<file path="src/rtl/program_memory_loader_if.sv">
// Byte-stream and program-memory write bus of the program memory loader.
// Handshake: a byte moves on a rising edge where byte_valid_i and byte_ready_o
// are both 1; the source must hold byte_i/last_i stable until that edge, and
// last_i means nothing while byte_valid_i is 0. mem_write_o alone qualifies
// mem_address_o/mem_data_o.
interface program_memory_loader_if #(
    parameter int DATA_WIDTH = 32
);
    logic                  start_i;
    logic [7:0]            byte_i;
    logic                  byte_valid_i;
    logic                  last_i;
    logic                  byte_ready_o;
    logic                  mem_write_o;
    logic [DATA_WIDTH-1:0] mem_address_o;
    logic [DATA_WIDTH-1:0] mem_data_o;
    logic [DATA_WIDTH-1:0] word_count_o;
    logic                  busy_o;
    logic                  done_o;

    // Byte source / controller side.
    modport master (
        output start_i, byte_i, byte_valid_i, last_i,
        input  byte_ready_o, mem_write_o, mem_address_o, mem_data_o,
               word_count_o, busy_o, done_o
    );

    // Loader side.
    modport slave (
        input  start_i, byte_i, byte_valid_i, last_i,
        output byte_ready_o, mem_write_o, mem_address_o, mem_data_o,
               word_count_o, busy_o, done_o
    );
endinterface

</file>
<file path="src/rtl/program_memory_loader.sv">
// Program memory loader: packs a byte stream little-endian into DATA_WIDTH
// words and writes them to sequential word addresses starting at 0.
// All outputs are registered; state_o exposes the FSM state for debug.
module program_memory_loader #(
    parameter int MEMORY_DEPTH = 32,
    parameter int DATA_WIDTH   = 32
) (
    input  logic                  clk,
    input  logic                  reset,
    program_memory_loader_if.slave bus,
    output logic [1:0]            state_o
);
    localparam int BYTES  = DATA_WIDTH / 8;
    localparam int LANE_W = (BYTES > 1) ? $clog2(BYTES) : 1;
    localparam logic [LANE_W-1:0]     LAST_LANE = LANE_W'(BYTES - 1);
    localparam logic [DATA_WIDTH-1:0] LAST_ADDR = DATA_WIDTH'(MEMORY_DEPTH - 1);

    typedef enum logic [1:0] {
        IDLE    = 2'd0,
        COLLECT = 2'd1,
        WRITE   = 2'd2,
        DONE    = 2'd3
    } state_t;

    state_t                state_q, state_d;
    logic [LANE_W-1:0]     lane_q, lane_d;
    logic [DATA_WIDTH-1:0] asm_q, asm_d;
    logic [DATA_WIDTH-1:0] addr_q, addr_d;
    logic [DATA_WIDTH-1:0] count_q, count_d;
    logic [DATA_WIDTH-1:0] mem_address_q, mem_address_d;
    logic [DATA_WIDTH-1:0] mem_data_q, mem_data_d;
    logic                  last_q, last_d;
    logic                  ready_q, ready_d;
    logic                  write_q, write_d;
    logic                  busy_q, busy_d;
    logic                  done_q, done_d;
    logic                  accept;

    // Next-state and next-output computation; outputs follow the next state so
    // they are registered yet always consistent with state_q.
    always_comb begin
        state_d       = state_q;
        lane_d        = lane_q;
        asm_d         = asm_q;
        addr_d        = addr_q;
        count_d       = count_q;
        mem_address_d = mem_address_q;
        mem_data_d    = mem_data_q;
        last_d        = last_q;
        accept        = bus.byte_valid_i && ready_q;

        case (state_q)
            IDLE, DONE: begin
                if (bus.start_i) begin
                    state_d = COLLECT;
                    lane_d  = '0;
                    addr_d  = '0;
                    count_d = '0;
                    asm_d   = '0;
                    last_d  = 1'b0;
                end
            end
            COLLECT: begin
                if (accept) begin
                    for (int k = 0; k < BYTES; k++) begin
                        if (lane_q == LANE_W'(k)) begin
                            asm_d[8*k +: 8] = bus.byte_i;
                        end
                    end
                    lane_d = lane_q + LANE_W'(1);
                    // Unfilled upper lanes are still zero from the last clear.
                    if (lane_q == LAST_LANE || bus.last_i) begin
                        state_d       = WRITE;
                        last_d        = bus.last_i;
                        mem_address_d = addr_q;
                        mem_data_d    = asm_d;
                    end
                end
            end
            WRITE: begin
                count_d = count_q + DATA_WIDTH'(1);
                asm_d   = '0;
                lane_d  = '0;
                if (last_q || addr_q == LAST_ADDR) begin
                    state_d = DONE;
                end else begin
                    addr_d  = addr_q + DATA_WIDTH'(1);
                    state_d = COLLECT;
                end
            end
            default: state_d = IDLE;
        endcase

        ready_d = (state_d == COLLECT);
        write_d = (state_d == WRITE);
        busy_d  = (state_d == COLLECT) || (state_d == WRITE);
        done_d  = (state_d == DONE);
    end

    // State and output registers; reset aborts any load at once.
    always_ff @(posedge clk or posedge reset) begin
        if (reset) begin
            state_q       <= IDLE;
            lane_q        <= '0;
            asm_q         <= '0;
            addr_q        <= '0;
            count_q       <= '0;
            mem_address_q <= '0;
            mem_data_q    <= '0;
            last_q        <= 1'b0;
            ready_q       <= 1'b0;
            write_q       <= 1'b0;
            busy_q        <= 1'b0;
            done_q        <= 1'b0;
        end else begin
            state_q       <= state_d;
            lane_q        <= lane_d;
            asm_q         <= asm_d;
            addr_q        <= addr_d;
            count_q       <= count_d;
            mem_address_q <= mem_address_d;
            mem_data_q    <= mem_data_d;
            last_q        <= last_d;
            ready_q       <= ready_d;
            write_q       <= write_d;
            busy_q        <= busy_d;
            done_q        <= done_d;
        end
    end

    assign bus.byte_ready_o  = ready_q;
    assign bus.mem_write_o   = write_q;
    assign bus.mem_address_o = mem_address_q;
    assign bus.mem_data_o    = mem_data_q;
    assign bus.word_count_o  = count_q;
    assign bus.busy_o        = busy_q;
    assign bus.done_o        = done_q;
    assign state_o           = state_q;
endmodule
</file>
<file path="src/flat_wrapper.sv">
// flat-port wrapper written by rule: the top's interface ports become plain ports
module program_memory_loader_flat 
#(
    parameter int MEMORY_DEPTH = 32,
    parameter int DATA_WIDTH   = 32
)
  (clk, reset, state_o, bus_start_i, bus_byte_i, bus_byte_valid_i, bus_last_i, bus_byte_ready_o, bus_mem_write_o, bus_mem_address_o, bus_mem_data_o, bus_word_count_o, bus_busy_o, bus_done_o);
  program_memory_loader_if #(.DATA_WIDTH(DATA_WIDTH)) bus_i ();
  input  logic clk;
  input  logic reset;
  output logic [1:0] state_o;
  input wire logic [$bits(bus_i.start_i)-1:0] bus_start_i;
  input wire logic [$bits(bus_i.byte_i)-1:0] bus_byte_i;
  input wire logic [$bits(bus_i.byte_valid_i)-1:0] bus_byte_valid_i;
  input wire logic [$bits(bus_i.last_i)-1:0] bus_last_i;
  output wire logic [$bits(bus_i.byte_ready_o)-1:0] bus_byte_ready_o;
  output wire logic [$bits(bus_i.mem_write_o)-1:0] bus_mem_write_o;
  output wire logic [$bits(bus_i.mem_address_o)-1:0] bus_mem_address_o;
  output wire logic [$bits(bus_i.mem_data_o)-1:0] bus_mem_data_o;
  output wire logic [$bits(bus_i.word_count_o)-1:0] bus_word_count_o;
  output wire logic [$bits(bus_i.busy_o)-1:0] bus_busy_o;
  output wire logic [$bits(bus_i.done_o)-1:0] bus_done_o;
  assign bus_i.start_i = bus_start_i;
  assign bus_i.byte_i = bus_byte_i;
  assign bus_i.byte_valid_i = bus_byte_valid_i;
  assign bus_i.last_i = bus_last_i;
  assign bus_byte_ready_o = bus_i.byte_ready_o;
  assign bus_mem_write_o = bus_i.mem_write_o;
  assign bus_mem_address_o = bus_i.mem_address_o;
  assign bus_mem_data_o = bus_i.mem_data_o;
  assign bus_word_count_o = bus_i.word_count_o;
  assign bus_busy_o = bus_i.busy_o;
  assign bus_done_o = bus_i.done_o;
  program_memory_loader #(.MEMORY_DEPTH(MEMORY_DEPTH), .DATA_WIDTH(DATA_WIDTH)) u_core (.clk(clk), .reset(reset), .bus(bus_i), .state_o(state_o));
endmodule
</file>
<file path="config.mk">
export PLATFORM = ihp-sg13g2
export DESIGN_NAME = program_memory_loader_flat
export DESIGN_NICKNAME = d
export VERILOG_FILES = /design/src/rtl/program_memory_loader_if.sv /design/src/rtl/program_memory_loader.sv /design/src/flat_wrapper.sv
export SDC_FILE = /design/constraint.sdc
export NUM_CORES = 1
export LEC_CHECK = 0
export BUFFER_PORTS_ARGS = -buffer_cell sg13g2_buf_2
export CAP_MARGIN = 10
export CORE_AREA = 20 20 203 206
export DETAILED_ROUTE_END_ITERATION = 8
export DIE_AREA = 0 0 223 226
export GPL_ROUTABILITY_DRIVEN = 0
export GPL_TIMING_DRIVEN = 0
export PLACE_DENSITY_LB_ADDON = 0.25
export SLEW_MARGIN = 20
export SYNTH_ARGS = -nofsm -noshare
export SYNTH_HDL_FRONTEND = slang
export SYNTH_SLANG_ARGS = --single-unit
</file>
<file path="constraint.sdc">
create_clock -name clk -period 4.4 [get_ports clk]
set_clock_uncertainty 0.1 [all_clocks]
set_input_delay 0.44 -clock clk [delete_from_list [all_inputs] [get_ports clk]]
set_output_delay 0.44 -clock clk [all_outputs]
set_load 0.01 [all_outputs]
</file>
After elaboration in Yosys (flattened, before gate mapping)
Cells that the tools add are included.
{"block": "word_totals", "register_bits": 169, "out_inout_bits": 102, "elab_cells": 65}
{"block": "op_classes", "add_sub_neg": 3, "n_eq_ne": 14, "mux": 22, "n_reduce_logical": 14}
{"op": "$pmux 32 s2", "count": 2}
{"op": "$mux 32", "count": 3}
{"op": "$pmux 32 s3", "count": 1}
{"op": "$add 32x1->32 const B", "count": 2}
{"op": "$eq 32x5->1 const B", "count": 1}
{"op": "$mux 8", "count": 4}
{"op": "$eq 2x2->1 const B", "count": 6}
{"op": "$mux 2", "count": 6}
{"op": "$pmux 2 s3", "count": 2}
{"op": "$eq 2x1->1 const B", "count": 3}
{"op": "$reduce_and 3->1", "count": 2}
{"op": "$logic_not 2->1", "count": 2}
{"op": "$ne 2x1->1 const B", "count": 2}
{"op": "$ne 2x2->1 const B", "count": 2}
{"op": "$reduce_and 2->1", "count": 2}
{"op": "$reduce_and 4->1", "count": 1}
{"op": "$reduce_bool 2->1", "count": 2}
{"op": "$logic_or 1x1->1", "count": 3}
{"op": "$mux 1", "count": 3}
{"op": "$add 2x1->2 const B", "count": 1}
{"op": "$pmux 1 s2", "count": 1}
{"op": "$reduce_or 2->1", "count": 1}
{"op": "$logic_and 1x1->1", "count": 1}

Longest topological paths before layout
Gate-level depths: netlist of the first run.
{"block": "depth", "ltp_word": 7, "mapped_depth": 10, "mapped_depth_nobuf": 6}

Worst setup path after synthesis of the first run
No wires, ideal clock.
{"block": "synth_path", "kind": "reg2reg", "start": "reg u_core.count_q[2], in the netlist u_core.bus.word_count_o[2]", "end": "reg u_core.count_q[31], in the netlist u_core.bus.word_count_o[31]", "setup_time_ns": 0.119, "t_arrival_ns": 1.427, "required_time_ns": 4.181, "slack_ns": 2.754, "path_stages_with_launch": 9, "period_less_slack_ns": 1.646, "path_cell_list": "dfrbpq_1 > and4_1 > buf_8 > nand4_1 > buf_4 > nor4_2 > nand4_1 > mux2_1 > a21o_1"}
{"block": "synth_between", "elab_chain_cells": 2}
{"element": "from (decl)", "line_no": "program_memory_loader.sv:29", "text": "logic [DATA_WIDTH-1:0] count_q, count_d;"}
{"element": "from (signal assigned)", "line_no": "program_memory_loader.sv:120", "text": "count_q <= count_d;"}
{"element": "$add 32x1->32", "line_no": "program_memory_loader.sv:81", "text": "count_d = count_q + DATA_WIDTH'(1);"}
{"element": "$pmux 32 s2", "line_no": "program_memory_loader.sv:52", "text": "case (state_q)"}
Every way passes these cells.
A chain may end at the register's enable or synchronous reset.

Final worst setup path of the first run
{"block": "layout_path", "start": "reg u_core.addr_q[0]", "end": "reg u_core.addr_q[20]"}
{"block": "layout_between", "elab_chain_cells": 4}
{"element": "from (decl)", "line_no": "program_memory_loader.sv:28", "text": "logic [DATA_WIDTH-1:0] addr_q, addr_d;"}
{"element": "from (signal assigned)", "line_no": "program_memory_loader.sv:119", "text": "addr_q <= addr_d;"}
{"element": "branches (longest 4 deep; another with $add 32x1->32)"}
Several ways; the timed one is not identified. The select of a mux whose other input is x is not followed.

==> results of run 1 <==
[final cells by class]
| class | instances | area (um^2) |
|---|---|---|
| fill | 1850 | 15200 |
| sequential | 169 | 8280 |
| multi-input combinational | 556 | 5580 |
| timing repair buffer | 181 | 1510 |
| clock buffer | 49 | 1500 |
| buffer | 84 | 680 |
| inverter | 53 | 288 |
| clock inverter | 9 | 49.0 |
[worst reg2reg max path, delay by kind of cell (launching register included)]
family                 cells  stage delay [ps]
buffers and inverters      5              640
AOI/OAI and AO/OA          2              200
DFF                        1              170
and+or+nand+nor            4              890
[kinds of logic after synthesis]
group,count (synthesis),share of synthesized area [%]
AND/OR/NAND/NOR,287,17.5
AO/OA/AOI/OAI,217,14.2
flip-flops,169,55.8
buffers and inverters,137,6.53
multiplexers,36,4.40
XOR/XNOR,16,1.57
[metal layers]
metal | global-route usage, % | vias up | part of all wire, % | routed length [um]
Metal4 | 0.172 | 0 | 2.7 | 891
Metal3 | 13.6 | 123 | 43 | 14200
Metal1 | - | 3588 | - | -
Metal2 | 21.4 | 3190 | 54 | 17600
Metal5 | 0 | - | 0 | 0
[flip-flops by register name, summed over array words and instances (netlist names)]
| signal | count |
|---|---|
| u_core.bus.word_count_o | 32 |
| u_core.state_o | 2 |
| u_core.bus.busy_o | 1 |
| u_core.bus.done_o | 1 |
| u_core.bus.mem_address_o | 32 |
| u_core.bus.mem_data_o | 32 |
| u_core.asm_q | 32 |
| u_core.bus.byte_ready_o | 1 |
| u_core.last_q | 1 |
| u_core.addr_q | 32 |
| u_core.lane_q | 2 |
| u_core.bus.mem_write_o | 1 |
[stage by stage]
step                util (%)  instances  power [mW]  instance area [um^2]
floorplan                  -        862        3.27                 14800
global placement        47.7        968        3.65                 15800
detailed placement      49.4       1043        3.70                 16300
CTS                     54.1       1101        5.29                 17900
global route            54.1       1101        5.49                 17900
finish                  54.1       1101        5.27                 17900
[power breakdown]
group          internal [mW]  switching [mW]
registers               2.52           0.109
logic                  0.412           0.638
clock network           1.08           0.502
[cell usage in the layout (no fill, tap or decap), types with 31 or more instances in the layout]
master    count
dfrbpq_1    169
buf_1       140
buf_2       120
a21oi_1      86
o21ai_1      74
inv_1        62
nor2_1       57
nand2_1      52
a22oi_1      39
mux2_1       36
buf_8        34
nor2b_1      31
[worst min-delay path by stage]
stage                    startpoint         endpoint  slack [ps]  cells past startpoint
floorplan           u_core.asm_q[0]  u_core.asm_q[0]         180                      2
global placement    u_core.asm_q[3]  u_core.asm_q[3]         190                      2
detailed placement  u_core.asm_q[8]  u_core.asm_q[8]         190                      2
CTS                      bus_last_i    u_core.last_q         130                      3
global route             bus_last_i    u_core.last_q         130                      3
finish                   bus_last_i    u_core.last_q         150                      3
==> impl_metrics.ini, run 1 <==
[sta]
slew_headroom_pct = 84.7
rsz0062_at_grt = no
fin_hold_ws_ps = 150
worstMarginPinSlew_ps = 383
setup_viol = 0
setup_slack_ps = 2310
slew_viol_final = 0
finalHoldViolCount = 0
period_share_pct = 47.5
period_needed_ps = 2090
fanout_violations = 1
clock.fmax_mhz = 479
timing.setup.tns_ps = 0

[setup_path]
worstPathRequired_ps = 4550
crit_end = u_core.addr_q[20]
crit_chain = buf_2 > buf_1 > and3_1 > buf_2 > nand3_1 > nor3_2 > nor2_1 > buf_4 > buf_1 > a22oi_1 > o21ai_1
timing.rr.end = u_core.addr_q[20]
cp.depth = 11
arrival_ps = 2240
cp_top_family = simple AND/OR/NAND/NOR gates
path_class = reg2reg
path_max_fanout = 8
path_buf_inv = 5
reg2reg_slack_ps = 2310
slowest_stage = nor3_2
reg2reg_from = u_core.addr_q[0]
slowest_delay_ps = 320
rr_worst_depth = 11
start_kind = register
cp-end-kind = register
startpoint = u_core.addr_q[0]

[synthesis]
ys_ff_latch = 169
synth.distinct_cells = 30
yosysMostFrequentCell = dfrbpq_1
synth_common_cells = dfrbpq_1, a21oi_1, o21ai_1
avgSynthCellArea_um2 = 17.2
yosysTopAreaCell = dfrbpq_1
synth_area_leaders = dfrbpq_1, a21oi_1, o21ai_1, mux2_1, buf_1
ys_seq_area_share_pct = 55.8
synth_top_area_share_pct = 55.8
synthesis.area_um2 = 14800
yosys_warnings = 1
synth_nets = 875
synth_top_flop_cell = dfrbpq_1
syn_inst = 862

[clock_tree]
cts.sinks = 169
post-cts-setup-buffer-count = 0
cts_hold_buf = 0
clk_path_buf_depth = 3
cts_buffers = 49
cts_tree = built
clkTransAtPathRegs_ps = 30
htreeDepth = 5
clockRootBuffer = buf_8
cts_resized = 0
clock_latency_ps = 370

[placement]
port_buffers = 106
dp_slack_ps = 2220
place_hpwl_um = 24600

[global_routing]
grt_overflow = 0
grt_pass1_vias = 7034
antenna_found_initial = 0
grt_max_degree = 17
grt_pass1_wl_um = 49700
grtUsageTotal_pct = 8.60

[power]
power_density_nw_per_um2 = 294
peakVddDrop_v = 0.00512
p_leak_nw = 1050

[route]
wirelength_um = 32700
first_pass_iters = 4
drt_iter0_drc = 272
drcViolationCount = 0
detail_route.wl_per_cell_um = 29.7
ant_nets = 0
via_count = 6901
via_per_inst = 6.27

[floorplan]
die_area_um2 = 50400
die_w_um = 223
taps = 0
start_util_pct = 44.8
rows = 48
fp.coreArea_um2 = 33100
die_y_um = 226
num_io_pins = 115

[job]
maxCapViolCount = 0

[final_layout]
drive_above_1_share_pct = 16.2
nNetsFinal = 1107
num_antenna_cells = 0
area_growth_pct = 20.6

[outcome]
violations = max-fanout violations
status = finished with violations

[hold_path]
hp-class = in2reg
Note: power is estimated with default switching activity, not from simulation.
==> run 2, diff against run 1 <==
--- a/config.mk
+++ b/config.mk
@@ -5,11 +5,12 @@
 export SDC_FILE = /design/constraint.sdc
 export NUM_CORES = 1
 export LEC_CHECK = 0
+export ABC_AREA = 1
 export BUFFER_PORTS_ARGS = -buffer_cell sg13g2_buf_2
 export CAP_MARGIN = 10
-export CORE_AREA = 20 20 203 206
+export CORE_AREA = 20 20 197 200
 export DETAILED_ROUTE_END_ITERATION = 8
-export DIE_AREA = 0 0 223 226
+export DIE_AREA = 0 0 217 220
 export GPL_ROUTABILITY_DRIVEN = 0
 export GPL_TIMING_DRIVEN = 0
 export PLACE_DENSITY_LB_ADDON = 0.25
==> constraint.sdc (replaced) <==
create_clock -name clk -period 2 [get_ports clk]
set_clock_uncertainty 0.1 [all_clocks]
set_input_delay 0.2 -clock clk [delete_from_list [all_inputs] [get_ports clk]]
set_output_delay 0.2 -clock clk [all_outputs]
set_load 0.01 [all_outputs]
==> impl_metrics.ini, run 2 <==
[sta]
slew_viol_final = 0
fanout_violations = 1
slew_headroom_pct = 88.1
period_share_pct = 101
finalHoldViolCount = 0
rsz0062_at_grt = yes
setup_slack_ps = -21.0
fin_hold_ws_ps = 26.9
period_needed_ps = 2020
setup_viol = 1
clock.fmax_mhz = 495
worstMarginPinSlew_ps = 297

[route]
drt_iter0_drc = 268
drcViolationCount = 0
via_per_inst = 5.91
detail_route.wl_per_cell_um = 27.3
ant_nets = 0
wirelength_um = 30700
first_pass_iters = 4
via_count = 6653

[floorplan]
taps = 0
die_y_um = 220
num_io_pins = 115
start_util_pct = 45.3
rows = 46
die_w_um = 217
fp.coreArea_um2 = 30700
die_area_um2 = 47700

[final_layout]
drive_above_1_share_pct = 22.3
mostFrequentLayoutCells = dfrbpq_1, buf_1, buf_2, inv_1, nand2_1
nNetsFinal = 1132
instances_no_fill = 1126
final_common_cell = dfrbpq_1
num_antenna_cells = 0
area_growth_pct = 26.9

[job]
maxCapViolCount = 0

[clock_tree]
clk_path_buf_depth = 3
cts_buffers = 49
cts.sinks = 169
htreeDepth = 5
clockRootBuffer = buf_8
clock_latency_ps = 370
cts_tree = built
clkTransAtPathRegs_ps = 30

[synthesis]
ys_seq_area_share_pct = 59.6
yosys_warnings = 1
synthesis.area_um2 = 13900
synth_top_area_share_pct = 59.6
synth.distinct_cells = 25
synth_common_cells = dfrbpq_1, inv_1, nand2_1
synth_top_flop_cell = dfrbpq_1
synth_area_leaders = dfrbpq_1, o21ai_1, nand2_1, mux2_1, inv_1
yosysMostFrequentCell = dfrbpq_1
synth_nets = 844
yosysTopAreaCell = dfrbpq_1
ys_ff_latch = 169
syn_inst = 831
avgSynthCellArea_um2 = 16.7

[setup_path]
cp_common_cell = nand2_2
path_max_fanout = 4
path_class = reg2reg
worstPathRequired_ps = 2150
crit_chain = nand2_2 > inv_2 > nand2_2 > nor2_2 > nand2_2 > inv_2 > nand4_1 > nor3_2 > buf_1 > nand2_2 > nor2_2 > nand2_2 > inv_2 > nand2_2 > nor2_2 > inv_2 > nor2_2 > a21oi_2 > o21ai_1 > nand2_1
path_buf_inv = 5
cp-end-kind = register
slowest_delay_ps = 200
cp_top_family = simple AND/OR/NAND/NOR gates
arrival_ps = 2170
slowest_stage = dfrbpq_2
start_kind = register

[outcome]
violations = max-fanout violations, negative setup slack
status = finished with violations

[global_routing]
antenna_found_initial = 1
grt_overflow = 0
grt_pass1_vias = 6759
grt_pass1_wl_um = 46400
grtUsageTotal_pct = 8.54
grt_max_degree = 17

[power]
power_density_nw_per_um2 = 714
peakVddDrop_v = 0.00853
power_mw = 12.6
p_leak_nw = 925

[hold_path]
hp-class = in2reg

[placement]
dp_cells = 1007
place_hpwl_um = 22300
port_buffers = 114
==> run 2: through the flow <==
stage	setup slack (ps)	area [um^2]	setup TNS (ps)	util [%]
2_1_floorplan	29.3	13900	0	-
3_3_place_gp	-649	14900	-107420	48.6
6_report	-21.0	17600	-21.0	57.4
3_5_place_dp	-385	15400	-13460	50.1
5_1_grt	-223	17600	-1190	57.4
4_1_cts	1.82	17300	0	56.3
==> run 2: path summary, 6_finish.rpt <==
path	start	cells after the start	slack, ps	endpoint
setup / recovery	u_core.bus.word_count_o[0]	20	-20	u_core.bus.word_count_o[31]
hold / removal	bus_byte_i[7]	5	30	u_core.asm_q[7]
setup reg to reg	u_core.bus.word_count_o[0]	20	-20	u_core.bus.word_count_o[31]
hold reg to reg	u_core.asm_q[15]	2	200	u_core.asm_q[15]
max in group asynchronous	reset	6	960	u_core.addr_q[14]
min in group asynchronous	reset	4	260	u_core.bus.mem_address_o[2]
==> run 2: metal layers <==
metal / vias up / wire [um] / track usage (%)
Metal5: - / 4 / 0
Metal4: 2 / 1080 / 0.252
Metal3: 159 / 13400 / 13.3
Metal2: 3047 / 16200 / 21.6
Metal1: 3445 / - / -
==> run 2: cell families after synthesis <==
| group | share of synthesized area [%] |
|---|---|
| AOI/OAI and AO/OA | 11.0 |
| xor gates and xnor gates | 0.104 |
| buffers and inverters | 6.59 |
| DFF | 59.6 |
| muxes | 4.83 |
| and+or+nand+nor | 17.9 |
==> run 2: layout make-up <==
class,count,area (um^2)
clock inverter,9,49.0
multi-input combinational,506,4820
timing repair buffer,237,2030
sequential,169,8300
inverter,123,686
clock buffer,49,1500
fill,1672,13100
buffer,33,250
==> run 2: timing repair <==
| item | in CTS | in global routing |
|---|---|---|
| resized for setup | 20 | 48 |
| hold buffers | 4 | 0 |
| pin swaps | 8 | 24 |
| setup buffers | 27 | 37 |
| endpoints found under the setup margin | 87 | 91 |
| hold endpoints to repair | 7 | 0 |
==> run 2: worst register-to-register path, stage delays in order (launching register included) <==
cell	delay, ps
dfrbpq_2	200
nand2_2	60
inv_2	40
nand2_2	60
nor2_2	100
nand2_2	70
inv_2	40
nand4_1	150
nor3_2	120
buf_1	110
nand2_2	70
nor2_2	90
nand2_2	80
inv_2	40
nand2_2	60
nor2_2	90
inv_2	40
nor2_2	110
a21oi_2	90
o21ai_1	110
nand2_1	60
==> run 2: power by group <==
part	total (mW)	switching (mW)	internal (mW)
combinational	2.93	1.78	1.14
sequential	6.17	0.288	5.88
clock	3.50	1.11	2.38
==> run 3, diff against run 2 <==
--- a/config.mk
+++ b/config.mk
@@ -14,6 +14,7 @@
 export GPL_ROUTABILITY_DRIVEN = 0
 export GPL_TIMING_DRIVEN = 0
 export PLACE_DENSITY_LB_ADDON = 0.25
+export SETUP_SLACK_MARGIN = 0.2
 export SLEW_MARGIN = 20
 export SYNTH_ARGS = -nofsm -noshare
 export SYNTH_HDL_FRONTEND = slang
==> constraint.sdc (replaced) <==
create_clock -name clk -period 1.8 [get_ports clk]
set_clock_uncertainty 0.1 [all_clocks]
set_input_delay 0.18 -clock clk [delete_from_list [all_inputs] [get_ports clk]]
set_output_delay 0.18 -clock clk [all_outputs]
set_load 0.01 [all_outputs]
==> impl_metrics.ini, run 3 (synthesis results as in run 2) <==
[setup_path]
path_class = reg2reg
arrival_ps = 2120
cp-end-kind = register
start_kind = register
path_max_fanout = 3
worstPathRequired_ps = 1940

[power]
peakVddDrop_v = 0.00845
p_leak_nw = 867
power_mw = 14.6
power_density_nw_per_um2 = 766

[floorplan]
num_io_pins = 115
die_y_um = 220
rows = 46
die_area_um2 = 47700
die_w_um = 217
fp.coreArea_um2 = 30700
taps = 0
start_util_pct = 45.3

[final_layout]
final_common_cell = buf_1
mostFrequentLayoutCells = buf_1, dfrbpq_1, buf_2, inv_1, o21ai_1
drive_above_1_share_pct = 29.3
fin_area_um2 = 19000
num_antenna_cells = 0
final_util_pct = 62.0
instances_no_fill = 1220
nNetsFinal = 1224
area_growth_pct = 36.9

[hold_path]
hp-class = in2reg

[job]
maxCapViolCount = 0

[route]
ant_nets = 0
drcViolationCount = 0
via_count = 7103
detail_route.wl_per_cell_um = 27.1
via_per_inst = 5.82
wirelength_um = 33100
drt_iter0_drc = 313
first_pass_iters = 4

[sta]
fanout_violations = 1
setup_viol = 51
period_share_pct = 110
finalHoldViolCount = 0
slew_headroom_pct = 88.5
clock.fmax_mhz = 505
fin_hold_ws_ps = 2.03
setup_slack_ps = -180
rsz0062_at_grt = yes
timing.setup.tns_ps = -3850
slew_viol_final = 0
period_needed_ps = 1980
worstMarginPinSlew_ps = 289

[global_routing]
grt_overflow = 0
grt_pass1_wl_um = 49700
antenna_found_initial = 0
grtUsageTotal_pct = 9.10
grt_pass1_vias = 7259
grt_max_degree = 17

[clock_tree]
htreeDepth = 5
clock_latency_ps = 370
cts_tree = built
cts.sinks = 169
clockRootBuffer = buf_8
clkTransAtPathRegs_ps = 30
clk_path_buf_depth = 3
cts_buffers = 49

[placement]
place_area_um2 = 15500
dp_cells = 1006
place_hpwl_um = 22600
dp_slack_ps = -600
port_buffers = 114

[outcome]
status = finished with violations
violations = max-fanout violations, negative setup slack
run 3: what timing repair did:
action                                  CTS  global route
resized for setup                       124            45
endpoints found under the setup margin  125           114
hold endpoints to repair                 18             0
hold buffers                             10             0
setup buffers                           111            33
pin swaps                                57            49
run 3: where the power goes:
group / internal, mW / switching [mW] / total, mW
Combinational: 1.69 / 2.11 / 3.80
Sequential: 6.53 / 0.320 / 6.85
Clock: 2.66 / 1.26 / 3.92
run 3: final cells by class:
| class | instances | area, um^2 |
|---|---|---|
| sequential | 169 | 8310 |
| timing repair buffer | 329 | 3040 |
| fill | 1567 | 11700 |
| clock buffer | 51 | 1520 |
| clock inverter | 9 | 49.0 |
| buffer | 33 | 332 |
| multi-input combinational | 506 | 5060 |
| inverter | 123 | 722 |
run 3: path summary, 6_finish.rpt:
check,end,slack [ps],cells after the start,start
worst min register to register,u_core.bus.mem_address_o[24],200,2,u_core.bus.mem_address_o[24]
worst min-delay path,u_core.lane_q[0],2,5,bus_byte_valid_i
max in group asynchronous,u_core.bus.mem_data_o[3],880,5,reset
min in group asynchronous,u_core.bus.word_count_o[4],110,3,reset
worst max-delay path,u_core.bus.word_count_o[5],-180,22,u_core.bus.word_count_o[0]
worst max register to register,u_core.bus.word_count_o[5],-180,22,u_core.bus.word_count_o[0]
run 3: critical path: stages (launching register included):
cell      delay, ps
dfrbpq_2        190
nand2_2          50
inv_2            40
nand2_2          60
nor2_2           90
nand2_2          60
buf_1            70
buf_1            60
buf_1            70
buf_2            70
buf_1            70
buf_1            70
buf_1            70
buf_1            70
buf_2            80
buf_1            60
buf_1            60
buf_1            70
buf_2            80
buf_2            70
buf_2            70
o21ai_1         120
a21oi_1         100
run 3: metal layers:
| metal | share of wire, % | wire, um | global-route usage, % |
|---|---|---|---|
| Metal2 | 52 | 17200 | 22.8 |
| Metal3 | 43 | 14200 | 14.2 |
| Metal4 | 4.8 | 1580 | 0.514 |
| Metal5 | 0.054 | 18 | 0 |
